`src/rtl/keypad_pkg.sv`:
```
// Shared types and constants for the 4x4 keypad scanner: FSM states, key map,
// row/column idle patterns and small pattern-decoding helpers.
package keypad_pkg;

    typedef enum logic [1:0] {
        IDLE,
        DEBOUNCE,
        PRESSED,
        RELEASE
    } state_t;

    localparam logic [3:0] KEY_STAR  = 4'hE;
    localparam logic [3:0] KEY_HASH  = 4'hF;
    localparam logic [3:0] ROW_RESET = 4'b1110;
    localparam logic [3:0] COL_NONE  = 4'b1111;

    // Indexed [row][col]; '*' and '#' are folded into the unused hex codes E and F.
    localparam logic [3:0] KEYMAP [4][4] = '{
        '{4'h1,     4'h2, 4'h3,     4'hA},
        '{4'h4,     4'h5, 4'h6,     4'hB},
        '{4'h7,     4'h8, 4'h9,     4'hC},
        '{KEY_STAR, 4'h0, KEY_HASH, 4'hD}
    };

    function automatic logic [3:0] rowDrive(input logic [1:0] idx);
        return ~(4'b0001 << idx);
    endfunction

    // Exactly one low column is a usable key; several lows indicate ghosting.
    function automatic logic colSingle(input logic [3:0] pattern);
        case (pattern)
            4'b1110, 4'b1101, 4'b1011, 4'b0111: return 1'b1;
            default:                            return 1'b0;
        endcase
    endfunction

    function automatic logic [1:0] colIndex(input logic [3:0] pattern);
        case (pattern)
            4'b1101: return 2'd1;
            4'b1011: return 2'd2;
            4'b0111: return 2'd3;
            default: return 2'd0;
        endcase
    endfunction

endpackage

```
`src/rtl/keypad_tick_div.sv`:
```
// Row dwell counter: one sample tick every SCAN_DIV clocks, restarted by a
// synchronous clear.
module keypad_tick_div #(
    parameter int SCAN_DIV = 50000
) (
    input  logic clk,
    input  logic i_clear,
    output logic o_tick
);

    localparam int             DW   = $clog2(SCAN_DIV);
    localparam logic [DW-1:0]  LAST = DW'(SCAN_DIV - 1);

    logic [DW-1:0] r_count;

    always_ff @(posedge clk) begin
        if (i_clear) begin
            r_count <= '0;
        end else if (r_count == LAST) begin
            r_count <= '0;
        end else begin
            r_count <= r_count + DW'(1);
        end
    end

    assign o_tick = (r_count == LAST);

endmodule

```
`src/rtl/keypad_scan_ctrl.sv`:
```
// 4x4 keypad scan sequencer: row scanning, press/release debounce, ghost
// rejection and a valid/ready key-code output with overrun reporting.
module keypad_scan_ctrl
    import keypad_pkg::*;
#(
    parameter int SCAN_DIV       = 50000,
    parameter int DEBOUNCE_SCANS = 16
) (
    input  logic       clk,
    input  logic       rst,
    input  logic [3:0] col,
    output logic [3:0] row,
    output logic [3:0] key_code,
    output logic       key_valid,
    input  logic       key_ready,
    output logic       key_down,
    output logic       overrun
);

    localparam int            CW       = $clog2(DEBOUNCE_SCANS + 1);
    localparam logic [CW-1:0] CNT_DONE = CW'(DEBOUNCE_SCANS);

    state_t        r_state;
    logic [1:0]    r_rowIdx;
    logic [1:0]    r_colIdx;
    logic [3:0]    r_row;
    logic [3:0]    r_pat;
    logic [CW-1:0] r_cnt;
    logic [3:0]    r_keyCode;
    logic          r_keyValid;
    logic          r_keyDown;
    logic          r_overrun;

    logic          w_tick;
    logic [CW-1:0] w_cntNext;
    logic          w_colValid;
    logic [1:0]    w_colIdx;
    logic          w_transfer;
    logic          w_accept;
    logic [3:0]    w_acceptCode;

    keypad_tick_div #(
        .SCAN_DIV (SCAN_DIV)
    ) u_tickDiv (
        .clk     (clk),
        .i_clear (rst),
        .o_tick  (w_tick)
    );

    // The accept decision is shared by the handshake and FSM sections below.
    always_comb begin
        w_cntNext    = r_cnt + CW'(1);
        w_colValid   = colSingle(col);
        w_colIdx     = colIndex(col);
        w_transfer   = r_keyValid && key_ready;
        w_accept     = 1'b0;
        w_acceptCode = KEYMAP[r_rowIdx][r_colIdx];
        if (w_tick) begin
            if (r_state == IDLE && w_colValid && DEBOUNCE_SCANS == 1) begin
                w_accept     = 1'b1;
                w_acceptCode = KEYMAP[r_rowIdx][w_colIdx];
            end else if (r_state == DEBOUNCE && col == r_pat && w_cntNext == CNT_DONE) begin
                w_accept = 1'b1;
            end
        end
    end

    always_ff @(posedge clk) begin
        if (rst) begin
            r_state    <= IDLE;
            r_rowIdx   <= '0;
            r_colIdx   <= '0;
            r_row      <= ROW_RESET;
            r_pat      <= COL_NONE;
            r_cnt      <= '0;
            r_keyCode  <= '0;
            r_keyValid <= 1'b0;
            r_keyDown  <= 1'b0;
            r_overrun  <= 1'b0;
        end else begin
            r_overrun <= 1'b0;
            // A new key may replace the pending one only if it leaves this cycle.
            if (w_accept) begin
                if (!r_keyValid || key_ready) begin
                    r_keyValid <= 1'b1;
                    r_keyCode  <= w_acceptCode;
                end else begin
                    r_overrun <= 1'b1;
                end
            end else if (w_transfer) begin
                r_keyValid <= 1'b0;
            end

            if (w_tick) begin
                unique case (r_state)
                    IDLE: begin
                        if (w_colValid) begin
                            r_colIdx <= w_colIdx;
                            r_pat    <= col;
                            r_cnt    <= CW'(1);
                            if (DEBOUNCE_SCANS == 1) begin
                                r_state   <= PRESSED;
                                r_keyDown <= 1'b1;
                            end else begin
                                r_state <= DEBOUNCE;
                            end
                        end else begin
                            r_rowIdx <= r_rowIdx + 2'd1;
                            r_row    <= rowDrive(r_rowIdx + 2'd1);
                        end
                    end
                    DEBOUNCE: begin
                        if (col == r_pat) begin
                            r_cnt <= w_cntNext;
                            if (w_cntNext == CNT_DONE) begin
                                r_state   <= PRESSED;
                                r_keyDown <= 1'b1;
                            end
                        end else begin
                            r_state  <= IDLE;
                            r_rowIdx <= r_rowIdx + 2'd1;
                            r_row    <= rowDrive(r_rowIdx + 2'd1);
                        end
                    end
                    PRESSED: begin
                        if (col == COL_NONE) begin
                            r_cnt <= CW'(1);
                            if (DEBOUNCE_SCANS == 1) begin
                                r_state   <= IDLE;
                                r_keyDown <= 1'b0;
                                r_rowIdx  <= r_rowIdx + 2'd1;
                                r_row     <= rowDrive(r_rowIdx + 2'd1);
                            end else begin
                                r_state <= RELEASE;
                            end
                        end
                    end
                    RELEASE: begin
                        // Any low column means the key bounced back down; no new key is produced.
                        if (col == COL_NONE) begin
                            r_cnt <= w_cntNext;
                            if (w_cntNext == CNT_DONE) begin
                                r_state   <= IDLE;
                                r_keyDown <= 1'b0;
                                r_rowIdx  <= r_rowIdx + 2'd1;
                                r_row     <= rowDrive(r_rowIdx + 2'd1);
                            end
                        end else begin
                            r_state <= PRESSED;
                        end
                    end
                    default: r_state <= IDLE;
                endcase
            end
        end
    end

    assign row       = r_row;
    assign key_code  = r_keyCode;
    assign key_valid = r_keyValid;
    assign key_down  = r_keyDown;
    assign overrun   = r_overrun;

endmodule

```
`config.mk`:
```
export PLATFORM = asap7
export DESIGN_NAME = keypad_scan_ctrl
export DESIGN_NICKNAME = d
export VERILOG_FILES = /design/src/rtl/keypad_pkg.sv /design/src/rtl/keypad_tick_div.sv /design/src/rtl/keypad_scan_ctrl.sv
export SDC_FILE = /design/constraint.sdc
export NUM_CORES = 1
export LEC_CHECK = 0
export BUFFER_PORTS_ARGS = -buffer_cell BUFx4_ASAP7_75t_R
export CORE_MARGIN = 1
export CORE_UTILIZATION = 40
export CORNER = TC
export DETAILED_ROUTE_END_ITERATION = 16
export SLEW_MARGIN = 20
export SYNTH_ARGS = -nofsm -noshare
export SYNTH_HDL_FRONTEND = slang
export SYNTH_SLANG_ARGS = --single-unit
```
`constraint.sdc`:
```
# times in ps, capacitances in fF
create_clock -name clk -period 690 [get_ports clk]
set_input_delay 103.5 -clock clk [delete_from_list [all_inputs] [get_ports clk]]
set_output_delay 103.5 -clock clk [all_outputs]
set_load 10 [all_outputs]
```
-- Word level (Yosys, flattened, before mapping)
Index checks and enable logic that the tools add are counted.
- shift-type cells: 1
- bitwise logic cells: 4
- reductions and logical operators: 19
- $lt $le $gt $ge: 2
- muxes and demuxes: 41
- add/subtract/negate cells: 3
- equal/unequal tests: 22
- operator list (kind ; count):
    $bmux W16 S2 ; 1
    $mux W16 ; 2
    $mux W4 ; 6
    $mux W2 ; 10
    $mux W5 ; 4
    $pmux W5 S4 ; 1
    $add A16 B1 Y16 const B ; 1
    $eq A16 B16 Y1 const B ; 1
    $eq A4 B4 Y1 const B ; 4
    $ne A2 B2 Y1 const B ; 6
    $pmux W2 S3 ; 2
    $pmux W4 S3 ; 1
    $reduce_and A6 Y1 ; 2
    $mux W1 ; 11
    $reduce_and A5 Y1 ; 2
    $bmux W4 S2 ; 1
    $pmux W2 S4 ; 1
    $ge A3 B3 Y1 const B ; 2
    $ne A2 B1 Y1 const B ; 3
    $not A2 Y3 ; 2
    $add A5 B1 Y5 const B ; 1
    $eq A5 B5 Y1 const B ; 1
    $eq A2 B2 Y1 const B ; 2
    $eq A4 B3 Y1 const B ; 1
    other kinds (19) ; 24
- output and inout bits: 11
- input port bits: 7
- word-level logic and storage cells: 103
- flip-flop bits (word level): 42

-- Depth between registers and ports, before layout
Gate-level depths: netlist of run 1.
- depth in word-level cells: 7
- gate-level depth with buffers: 8
- depth with buffers taken out: 6

-- By module
Synthesis of run 1 repeated with hierarchy kept, for this count alone.
- cells, all modules: 288
- area total of the unflattened synthesis: 37.194 sq um
- by module, submodules not included (module ; cells an instance ; area an instance (sq um) ; times used ; seq. area each (sq um)):
    keypad_scan_ctrl ; 212 ; 26.536 ; 1 ; 7.582
    keypad_tick_div ; 76 ; 10.658 ; 1 ; 4.666

-- Worst setup path after synthesis of run 1
No wires, ideal clock.
- path type: input -> register
- from: input port col[2]
- to: register r_rowIdx[0]
- data arrival time: 332.8 ps
- path buffers: 2
- data required time: 672.7 ps
- setup slack: 339.9 ps
- library setup time: 17.3 ps
- stages: 8
- cell sequence: BUFx3 XOR2x2 OA211x2 OA211x2 OR4x1 BUFx6f XNOR2x2 AND2x2
- cells in the longest elaborated chain, start to end: 5
- elaborated cells on any way between the ends: 12
- classes of those cells: eq/ne: 9; mux: 1; reduce/logical: 2
- RTL lines (what ; line ; source):
    start: declaration ; keypad_scan_ctrl.sv:11 ; input logic [3:0] col,
    $eq A4 B3 Y1 or $eq A4 B4 Y1 (tied branches) ; keypad_pkg.sv:31 ; case (pattern)
    $reduce_or A4 Y1 ; keypad_pkg.sv:31 ;
    $mux W1 ; keypad_pkg.sv:31 ;
    $ne A2 B2 Y1 (no source line) ; -- ;
    $reduce_and A6 Y1 (no source line) * ; -- ;
    end signal: assignment ; keypad_scan_ctrl.sv:108 ; r_rowIdx <= r_rowIdx + 2'd1;
    end signal: assignment ; keypad_scan_ctrl.sv:121 ; r_rowIdx <= r_rowIdx + 2'd1;
    end signal: assignment ; keypad_scan_ctrl.sv:131 ; r_rowIdx <= r_rowIdx + 2'd1;
    end: declaration ; keypad_scan_ctrl.sv:24 ; logic [1:0] r_rowIdx;
Mark *: on every way between the ends. The rest lies on a longest branch, timed or not.
A chain may end at the register's enable or synchronous reset.

-- Worst setup path in the final report of run 1
- from: register r_state[0]
- to: register r_rowIdx[1]
- cells in the longest elaborated chain, start to end: 3
- elaborated cells on any way between the ends: 10
- classes of those cells: eq/ne: 6; mux: 1; reduce/logical: 3
- RTL lines (what ; line ; source):
    start: declaration ; keypad_scan_ctrl.sv:23 ; state_t r_state;
    start signal: assignment ; keypad_scan_ctrl.sv:70 ; r_state <= IDLE;
    start signal: assignment ; keypad_scan_ctrl.sv:102 ; r_state <= PRESSED;
    start signal: assignment ; keypad_scan_ctrl.sv:105 ; r_state <= DEBOUNCE;
    $eq A2 B2 Y1 (tied with other cells) ; keypad_scan_ctrl.sv:95 ; unique case (r_state)
    $ne A2 B2 Y1 (no source line) or $reduce_bool A3 Y1 (tied branches) ; -- ;
    $reduce_and A6 Y1 (no source line) ; -- ;
Several ways; a longest one is shown, not always the timed one.

==> results of run 1 <==
==> synthesized netlist by cell type (8+ instances only) <==
master                number  share of area
AND3x1_ASAP7_75t_R        21          0.055
AND2x2_ASAP7_75t_R        10          0.026
AO21x1_ASAP7_75t_R        22          0.058
XOR2x2_ASAP7_75t_R         8          0.039
NOR2x1_ASAP7_75t_R        15          0.040
INVx1_ASAP7_75t_R         29          0.038
OAI21x1_ASAP7_75t_R        8          0.028
OA21x2_ASAP7_75t_R         8          0.025
NAND2x1_ASAP7_75t_R       26          0.069
OR2x2_ASAP7_75t_R         13          0.034
OR3x1_ASAP7_75t_R         18          0.047
BUFx2_ASAP7_75t_R          8          0.018
DFFHQNx1_ASAP7_75t_R      42           0.37
==> power by group <==
group          total (mW)  leakage (nW)  switching (mW)  internal (mW)
registers          0.0724          9.15        0.000555         0.0718
clock network      0.0391         0.750          0.0239         0.0153
logic             0.00792          24.0         0.00408        0.00382
total               0.119          33.9          0.0285         0.0909
==> stage by stage <==
step                      total power [mW]  setup WS, ps
final                                0.119           352
after global routing                 0.122           340
after CTS                            0.120           351
after detailed placement            0.0836           304
after global placement              0.0836           306
after floorplan                     0.0825           340
==> final cells by class <==
class | count | area, um2
inverters | 29 | 1.27
clock buffers | 8 | 0.714
flip-flops and latches | 42 | 12.2
fillers | 434 | 44.3
repair buffers | 17 | 1.74
multi-input cells | 188 | 18.6
well taps | 66 | 1.92
==> metal layers <==
metal  vias up  global-route usage
M3          69              0.0966
M6           0                   0
M5           0              0.0167
M2        1158               0.138
M4           9              0.0184
M7           -                   0
M1         947                   -
==> flip-flops by register name (all words and copies together), names as in the netlist <==
| register | cells |
|---|---|
| u_tickDiv.r_count | 16 |
| r_cnt | 5 |
| r_state | 2 |
| r_colIdx | 2 |
| r_rowIdx | 2 |
| key_down | 1 |
| row | 4 |
| key_code | 4 |
| r_pat | 4 |
| key_valid | 1 |
| overrun | 1 |
==> how the worst max path moves through the flow <==
stage / cells past startpoint / from / end
after floorplan: 8 / col[2] / r_rowIdx[0]
after global placement: 7 / col[3] / r_rowIdx[0]
after detailed placement: 7 / col[3] / r_rowIdx[0]
after CTS: 6 / r_state[0] / r_rowIdx[1]
after global routing: 6 / r_state[0] / r_rowIdx[1]
final: 6 / r_state[0] / r_rowIdx[1]
==> cells by family (layout without fill, tap and decap cells) <==
| group | count (synthesis) | in the layout | share of synthesized area |
|---|---|---|---|
| AND/OR/NAND/NOR | 123 | 123 | 0.340 |
| AO/OA/AOI/OAI | 55 | 55 | 0.173 |
| flip-flops | 42 | 42 | 0.369 |
| buffers and inverters | 41 | 54 | 0.0690 |
| XOR/XNOR | 10 | 10 | 0.0484 |
==> run summary, run 1 <==
The estimated wirelength of the detail-placed design is 379 um. Together, buffers and inverters on the worst path number 1. 18 I/O pins were placed. The highest fanout seen on the critical path is 10.

The initial utilization of the core area, before any placement, comes to 0.410. The number of synthesized register bits is 42. The number of clock sinks came out at 42. The slack of the worst reg-to-reg path came out at 352 ps.

The worst register-to-register path begins at r_state[0]. The via count of the routed design is 2183. Post-CTS repair changed the size of 0 cells. The total routed wire length on the M2 layer came out at 245 um. The number of antenna diodes is 0. The depth of the worst hold-timing path came out at 1.

At the pin with the least slew margin, the transition time is 110 ps. The setup TNS is 0 ps. Clock tree synthesis selected as its root buffer the cell BUFx2_ASAP7_75t_R.

The flow ran to the end, and the final reports show no timing, DRC or antenna violations. The number of routed nets with antenna violations came out at 0. Hold repair after CTS inserted 0 buffers. Leaving out fill and tap cells, the most frequent cell in the layout is DFFHQNx1_ASAP7_75t_R.

In the final layout, the share of cells above drive strength 1 is 0.257. The smallest hold slack came out at roughly 58 ps. The post-detailed-route DRC marker count came out at 0.

Dividing total power by cell area gives a power density of 3270 nW/um2. The netlist area before placement came out at 33.2 um2. The signal on the critical path passes through INVx1 > AND5x1 > OA21x2 > OR4x1 > OR3x1 > AND3x1. At the later pin of the worst-skew pair, clock insertion delay measures 55 ps. At the worst endpoint, the required time is 733 ps. The number of failing hold endpoints at the final stage is 0.

The highest ir drop seen on vdd is 0.000795 V. For this run, the share of the core covered by cells in the final layout is 0.452. The number of maximum-capacitance constraint violations came out at 0. The part of the Yosys area used for sequential elements is 0.369. The TritonCTS clock tree is done.

STA classifies the critical path startpoint as a flop. The reg-to-reg critical path endpoint is r_rowIdx[1]. The post-placement cell count is 342. The total congestion overflow after global routing is 0.

Counting I/O delays and the setup requirement, the final critical path takes around 340 ps. The floorplan step set the die width to 11.1 um. The gate count after technology mapping is 271. In the routed layout, each cell is associated on average with a via count of 6.24. The number of buffer cells added on primary ports came out at 17. The path class of the tightest hold or removal check is flop to flop. The routed wire length is 523 um. The fraction of synthesis flops using an asynchronous set or reset pin is 0. The top metal layer carrying routed signals is M5.

The distinct cell type count of the synthesized netlist is 25. The number of nets produced by synthesis came out at ~280. The layout net count came out at 290. The sum of M4 wire segment lengths after detailed routing is 32 um. The finished layout holds 350 standard cells, fillers aside.

The slowest cell on the critical path is DFFHQNx1_ASAP7_75t_R. The top cell types in the final layout, fill and taps aside, are 42 x DFFHQNx1_ASAP7_75t_R, 29 x INVx1_ASAP7_75t_R, 26 x NAND2x1_ASAP7_75t_R. From synthesis to final layout, the design area changed by 10.1%. The final critical-path share of the clock period is 0.490. For this run, the number of Yosys warnings is 1. The highest cell delay on the worst timing path is approximately 84 ps. The arrival time at the worst endpoint is about 380 ps.

The routed length per instance came out at around 1.5 um. On the critical path the largest part of the delay comes from simple AND/OR/NAND/NOR gates. The average cell area after synthesis is about 0.12 um2. The most used flip-flop cell after synthesis is DFFHQNx1_ASAP7_75t_R. The clock slew at the register clock pins of the worst setup and hold paths came out at 41 ps.

The setup violation total in the final timing report came out at 0. The cell row count is 33. Setup repair after global routing left no endpoint under its margin. After routing the design area is 36.5 um2.

The worst min-delay path endpoint is r_cnt[0]. The remaining max-slew budget at the tightest pin is 0.657. The global-route wire length before repair came out at between 800 and 900 um. The startpoint identified for the worst hold timing path is r_cnt[0]. The die is between 10 and 15 um tall. The depth of the worst register-to-register path is 6. The clock buffer count from CTS is 5. The first TritonRoute pass finished after 3 iterations.

The DRC violation total after the first TritonRoute iteration is 62. The placed instance area came out at 35.8 um2. The final-report max-slew violation count is 0. Static timing analysis puts the maximum clock frequency at between 2 and 3 GHz. On the final layout, the worst clock skew is 5.58 ps.

The worst setup path is captured at a flop. The worst setup path is of the flop to flop kind. The placer congestion estimate is 0.511. The number of levels the H-tree was split into came out at 2. In this run the static leakage power is between 30 and 40 nW. The global routing usage summed across all routing layers is 0.0550.

The number of setup buffers added after CTS came out at 0. The core box area is 80.8 um2. The number of global-route vias before repair is between 2k and 2.5k. Wire segments on M3 add up to 233 um in the final route.

In this run the deepest clock path goes through 2 buffers. Entering global routing, the biggest net connects 25 pins. The overall die area is 123 um2.
No activity file was read; power rests on OpenSTA's default activity.
==> run 2, diff against run 1 <==
- clock period: 690 -> 300 ps (I/O delays scaled with it)
==> run summary, run 2 (synthesized netlist as in run 1, its figures left out) <==
The final critical-path share of the clock period came out at 1.01. For this design, the sink count on the clock tree is 42. The number of maximum-capacitance constraint violations is 0. The number of search-and-repair iterations in the first detailed-routing pass is 2. The number of failing hold endpoints at the final stage came out at 0. The leading cell type in the layout, fill and taps excluded is DFFHQNx1_ASAP7_75t_R. The critical path goes through OR2x2 > OR5x1 > OR3x1 > OR4x1 > BUFx6f > OR3x1 > AO21x1.

The area used by multi-input combinational logic came out at roughly 19 um2. The leakage power total came out at 42.4 nW. The final-report max-slew violation count is 0. The effective utilization at floorplan came out at 0.410. The estimated wirelength of the detail-placed design is 425 um.

On the final layout, the worst hold slack is 11.8 ps. The repair_antennas step left the layout with diodes totalling 0. The post-detailed-route DRC marker count came out at 0. The critical path data required time came out at 353 ps. Data on the critical path arrives at its endpoint at 356 ps. Headroom to the max-slew limit came out at 0.739. The via count of the routed design came out at approximately 2.4k. After clock tree synthesis, the flow added hold-fix buffers numbering 0.

The core box area is 80.8 um2. STA classifies the critical path startpoint as a flop. The final clock skew came out at roughly 5.9 ps.

The ratio of total power to cell area is about 7000 nW/um2. The largest registers in the layout are u_tickDiv.r_count: 16 flops, r_cnt: 5 flops. The top cell types in the final layout, fill and taps aside, are 42 x DFFHQNx1_ASAP7_75t_R, 41 x BUFx3_ASAP7_75t_R, 29 x INVx1_ASAP7_75t_R. The total power draw came out at between 0.2 and 0.3 mW. The later-pin clock latency in the skew report came out at roughly 55 ps. The most frequent cell on the critical path is OR3x1_ASAP7_75t_R. Summing all flip-flop and latch instances after layout gives 12.2 um2. The cell class contributing the biggest share of worst-path delay is simple AND/OR/NAND/NOR gates. The total congestion overflow after global routing is 0.

The slowest stage of the critical path belongs to the cell DFFHQNx1_ASAP7_75t_R. During placement, the flow inserted port buffers numbering 17. The setup violation total in the final timing report is 4. The setup path with the least slack is of type flop to flop.

The clock buffer count from CTS is 5. The overall die area came out at 123 um2. The worst slack at placement came out at -5.48 ps.

The highest cell delay on the worst timing path is 60 ps. Across all setup checks in the final design, the least slack found is -2.56 ps. The placed instances occupy a cell area of around 39 um2. CTS placed an instance of BUFx2_ASAP7_75t_R at the clock tree root. Relative to the synthesized area, the layout overhead comes to 22.3%. The TritonCTS clock tree is done. The vertical extent of the die is about 11 um. For the pin with the worst max-slew slack, the measured transition is ~84 ps. The global-route wire length before repair is ~960 um. The final core utilization came out at 0.502. The register name with the most flops is u_tickDiv.r_count.

The final critical-path required period is 303 ps. The highest fanout seen on the critical path came out at 9. The number of global-route vias before repair is 2234. For this run, the total global-route usage over all layers was measured as 0.0588. The cell row count is 33. The average vias per placed instance is 6.02. The area of all placed cells without fillers is 40.5 um2. In this run the worst hold path is classified as input port to flop. Dividing the detail-routed wire length by the instance count gives 1.42 um.

Setup repair after global routing could not meet its margin everywhere. The routed wire length is ~560 um. The number of flip-flops in the largest register came out at 16.

The clock tree buffer depth came out at 2. The layout net count came out at roughly 330. The floorplan step set the die width to 11.1 um. The placer congestion estimate is approximately 0.50. The share of post-route cells with drive strength above 1 came out at 0.358. The pin count of the biggest net entering global routing came out at 15. The category of the worst setup path capture point is a flop. 18 I/O pins were placed. The highest ir drop seen on vdd came out at 0.00202 V.

Static timing analysis puts the maximum clock frequency at 3.31 GHz. The number of buffers and inverters on the critical path is 1. The layout has around 420 filler cells. The number of levels the H-tree was split into came out at 2. For this block, the initial DRC count from the detailed router was 34. The final reports fail on setup timing.

The number of routed nets with antenna violations is 0. The flow ran to the end, but the final reports show violations. The clock slew at the register clock pins of the worst setup and hold paths is 39 ps.
-- run 2: area by class of cell --
class | instances | share of cell area
well taps | 66 | 0.0475
inverters | 29 | 0.0313
clock buffers | 8 | 0.0187
repair buffers | 60 | 0.138
flip-flops and latches | 42 | 0.302
multi-input cells | 188 | 0.462
-- run 2: path summary, 6_finish.rpt --
kind	slack, ps	start	endpoint	cells after the start
setup reg to reg	-3	u_tickDiv.r_count[9]	row[1]	7
hold reg to reg	65	row[0]	row[0]	2
hold / removal	12	rst	r_cnt[3]	2
setup / recovery	-3	u_tickDiv.r_count[9]	row[1]	7
-- run 2: metrics by stage --
stage	instances	setup TNS (ps)
final	393	-5.40
after global routing	393	-118
after CTS	392	-23.3
after detailed placement	382	-24.1
after global placement	382	-9.79
after floorplan	271	-16.2
-- run 2: worst register-to-register path, stage by stage, from the launching register on --
cell                  delay, ps
DFFHQNx1_ASAP7_75t_R         60
OR2x2_ASAP7_75t_R            28
OR5x1_ASAP7_75t_R            55
OR3x1_ASAP7_75t_R            37
OR4x1_ASAP7_75t_R            43
BUFx6f_ASAP7_75t_R           27
OR3x1_ASAP7_75t_R            31
AO21x1_ASAP7_75t_R           22
-- run 2: power by group --
group | switching (mW) | internal (mW) | leakage, nW
sequential | 0.000742 | 0.165 | 9.15
clock | 0.0529 | 0.0402 | 0.853
combinational | 0.0108 | 0.0120 | 32.4
total | 0.0644 | 0.217 | 42.4
-- run 2: routing by layer --
metal / vias to the layer above / global-route usage / part of all wire / wire (um)
M1: 1033 / - / - / -
M4: 9 / 0.0161 / 0.052 / 29
M5: 0 / 0.0171 / 0.020 / 11
M7: - / 0 / 0 / 0
M6: 0 / 0 / 0 / 0
M3: 63 / 0.106 / 0.44 / 244
M2: 1259 / 0.148 / 0.49 / 273
-- run 2: timing repair --
item | CTS | global route
pin swaps | 7 | 9
cloned | 0 | 0
setup endpoints to repair | 9 | 19
setup buffers | 2 | 1
resized for setup | 1 | 1
==> run 3, diff against run 2 <==
- CORE_ASPECT_RATIO: unset -> 0.75
==> run summary, run 3 (synthesized netlist as in run 1, its figures left out) <==
The startpoint of the most critical hold path is key_ready. The layout net count is 341. The number of search-and-repair iterations in the first detailed-routing pass is 3. The category of the worst setup path capture point is a flop. The setup slack after layout came out at approximately 2.8 ps. The area growth from synthesis to layout is 23.2%. Across every metal layer, demand over resource in global routing totals 0.0583. The post-detailed-route DRC marker count came out at 0.

In this run, CTS created clock tree buffers numbering 5. Global routing finished with a remaining overflow of 0. The smallest hold slack came out at 17.5 ps. TritonCTS built the clock tree. In the layout the commonest cells are 49 x BUFx3_ASAP7_75t_R, 42 x DFFHQNx1_ASAP7_75t_R, 29 x INVx1_ASAP7_75t_R. For this run, the top clock speed supported by timing is 3.36 GHz. Adding up every negative setup slack in the final design gives 0 ps.

The later-pin clock latency in the skew report is 54 ps. Tracing the worst setup path back leads to its startpoint at u_tickDiv.r_count[4]. The sequential cell area is ~12 um2. The final critical-path required period is roughly 300 ps. Setup repair after global routing could not meet its margin everywhere. The DRC violation total after the first TritonRoute iteration came out at between 80 and 90. The number of fillers in the final layout is 425. The register with the most flip-flops in the final layout is u_tickDiv.r_count.

The critical path is of the flop to flop type. For this run, global-route usage on M3 was measured as 0.0968. The number of failing hold endpoints at the final stage is 0.

The share of post-route cells with drive strength above 1 is 0.373. The run finished with clean final reports. The cell sitting at the root of the clock tree is a BUFx2_ASAP7_75t_R. M2 is the most crowded layer. The worst slack at placement came out at 1.11 ps.

The pin count of the biggest net entering global routing came out at 24. The number of buffer cells added on primary ports came out at 17. The core region is 79.2 um2. The worst setup path is launched from a flop. The final critical-path share of the clock period came out at 0.991. The number of global-route vias before repair is around 2.2k. The number of routed nets with antenna violations came out at 0. The highest cell delay on the worst timing path came out at 62 ps. The number of flip-flops in the largest register is 16.

The die is 12.5 um wide. The routed length per instance came out at between 1 and 1.5 um. The repair_antennas step left the layout with diodes totalling 0. The cell row count came out at 28. The routed layout has 2424 vias. The measured slew at the worst slew-check pin is roughly 84 ps. Max-cap violations in this run came to 0.

In the routed layout, each cell is associated on average with a via count of approximately 6.2. The global routing M4 resource utilization came out at 0.0175. In the final layout, the registers with the most flip-flops are u_tickDiv.r_count: 16 flops, r_cnt: 5 flops. The number of hold buffers added after CTS was 0. The path class of the lowest-slack min-delay path is input port to flop. The effective utilization at floorplan came out at 0.419. The vertical extent of the die is ~9.9 um. The clock slew at the register clock pins of the worst setup and hold paths came out at 39 ps. The first global-routing pass estimated 946 um of wire. The number of clock sinks is 42.

Across the VDD grid, the largest voltage drop is 0.00288 V. The leading cell type in the layout, fill and taps excluded is BUFx3_ASAP7_75t_R. Detailed placement ended at an HPWL of about 440 um. The setup violation total in the final timing report came out at 0. The H-tree was split into 2 levels.

The ratio of total power to cell area came out at 6870 nW/um2. The die covers 124 um2. The remaining max-slew budget at the tightest pin is 0.739.

The M2 layer usage reported by global route is 0.158. The most frequent cell on the critical path is OR5x1_ASAP7_75t_R. The final-report max-slew violation count is 0. Summed over all cells, the static leakage comes to 43.8 nW. The total I/O pin count came out at 18. The highest fanout seen on the critical path came out at 2. The routed design has 552 um of wire.

The arrival time at the worst endpoint is approximately 340 ps. In this run the critical register-to-register path is launched from u_tickDiv.r_count[4]. For this design, the slowest cell found on the critical path is DFFHQNx1_ASAP7_75t_R. The critical path data required time came out at 344 ps. At the end of routability-driven placement, the weighted congestion stood at 0.559. The area used by multi-input combinational logic is 18.6 um2. Walking the worst path, the cells encountered are BUFx3 > OR5x1 > OR5x1 > OR2x2 > OR3x1 > XOR2x2 > AND2x2.

The clock tree buffer depth is 2. The final clock skew came out at 5.18 ps. Across all register-to-register paths, the minimum setup slack is 3 ps.
## run 3: cell count changes in the layout (fill, tap and decap cells not counted), sizes merged
cell and change:
BUF +7, INV +1
## run 3: final cells by class
type                            count  share of cell area
Multi-Input combinational cell    188               0.456
Sequential cell                    42               0.300
Timing Repair Buffer               68               0.155
Tap cell                           56              0.0400
Inverter                           29              0.0311
Clock buffer                        7              0.0157
Clock inverter                      1             0.00250
## run 3: critical path: cells and delay by family (launching register included)
family / cells / cell delay, ps
DFF: 1 / 62
buffers and inverters: 1 / 24
xor gates and xnor gates: 1 / 34
and+or+nand+nor: 5 / 166
## run 3: repair_timing
action,4_1_cts,5_1_grt
gates resized for setup,0,1
endpoints found under the setup margin,0,9
setup buffers,0,1
## run 3: metrics by stage
stage / total power [mW] / utilization / cell area [um2] / cells
6_report: 0.281 / 0.516 / 40.8 / 391
3_3_place_gp: 0.197 / 0.505 / 40.0 / 382
5_1_grt: 0.289 / 0.516 / 40.8 / 391
2_1_floorplan: 0.190 / - / 33.2 / 271
4_1_cts: 0.284 / 0.514 / 40.7 / 390
3_5_place_dp: 0.197 / 0.505 / 40.0 / 382
## run 3: layer usage
layer,wire length (um),up-vias
M7,0,-
M6,0,0
M1,-,1049
M3,229,74
M2,276,1291
M5,8,0
M4,36,10
## run 3: worst paths after layout
path	depth (start not counted)	endpoint
worst max-delay path	7	u_tickDiv.r_count[15]
worst min-delay path	3	key_valid
worst max register to register	7	u_tickDiv.r_count[15]
worst min register to register	2	key_down
## run 3: power by group
group / internal, mW / switching [mW]
clock: 0.0364 / 0.0550
sequential: 0.165 / 0.000770
combinational: 0.0126 / 0.0107
total: 0.214 / 0.0665
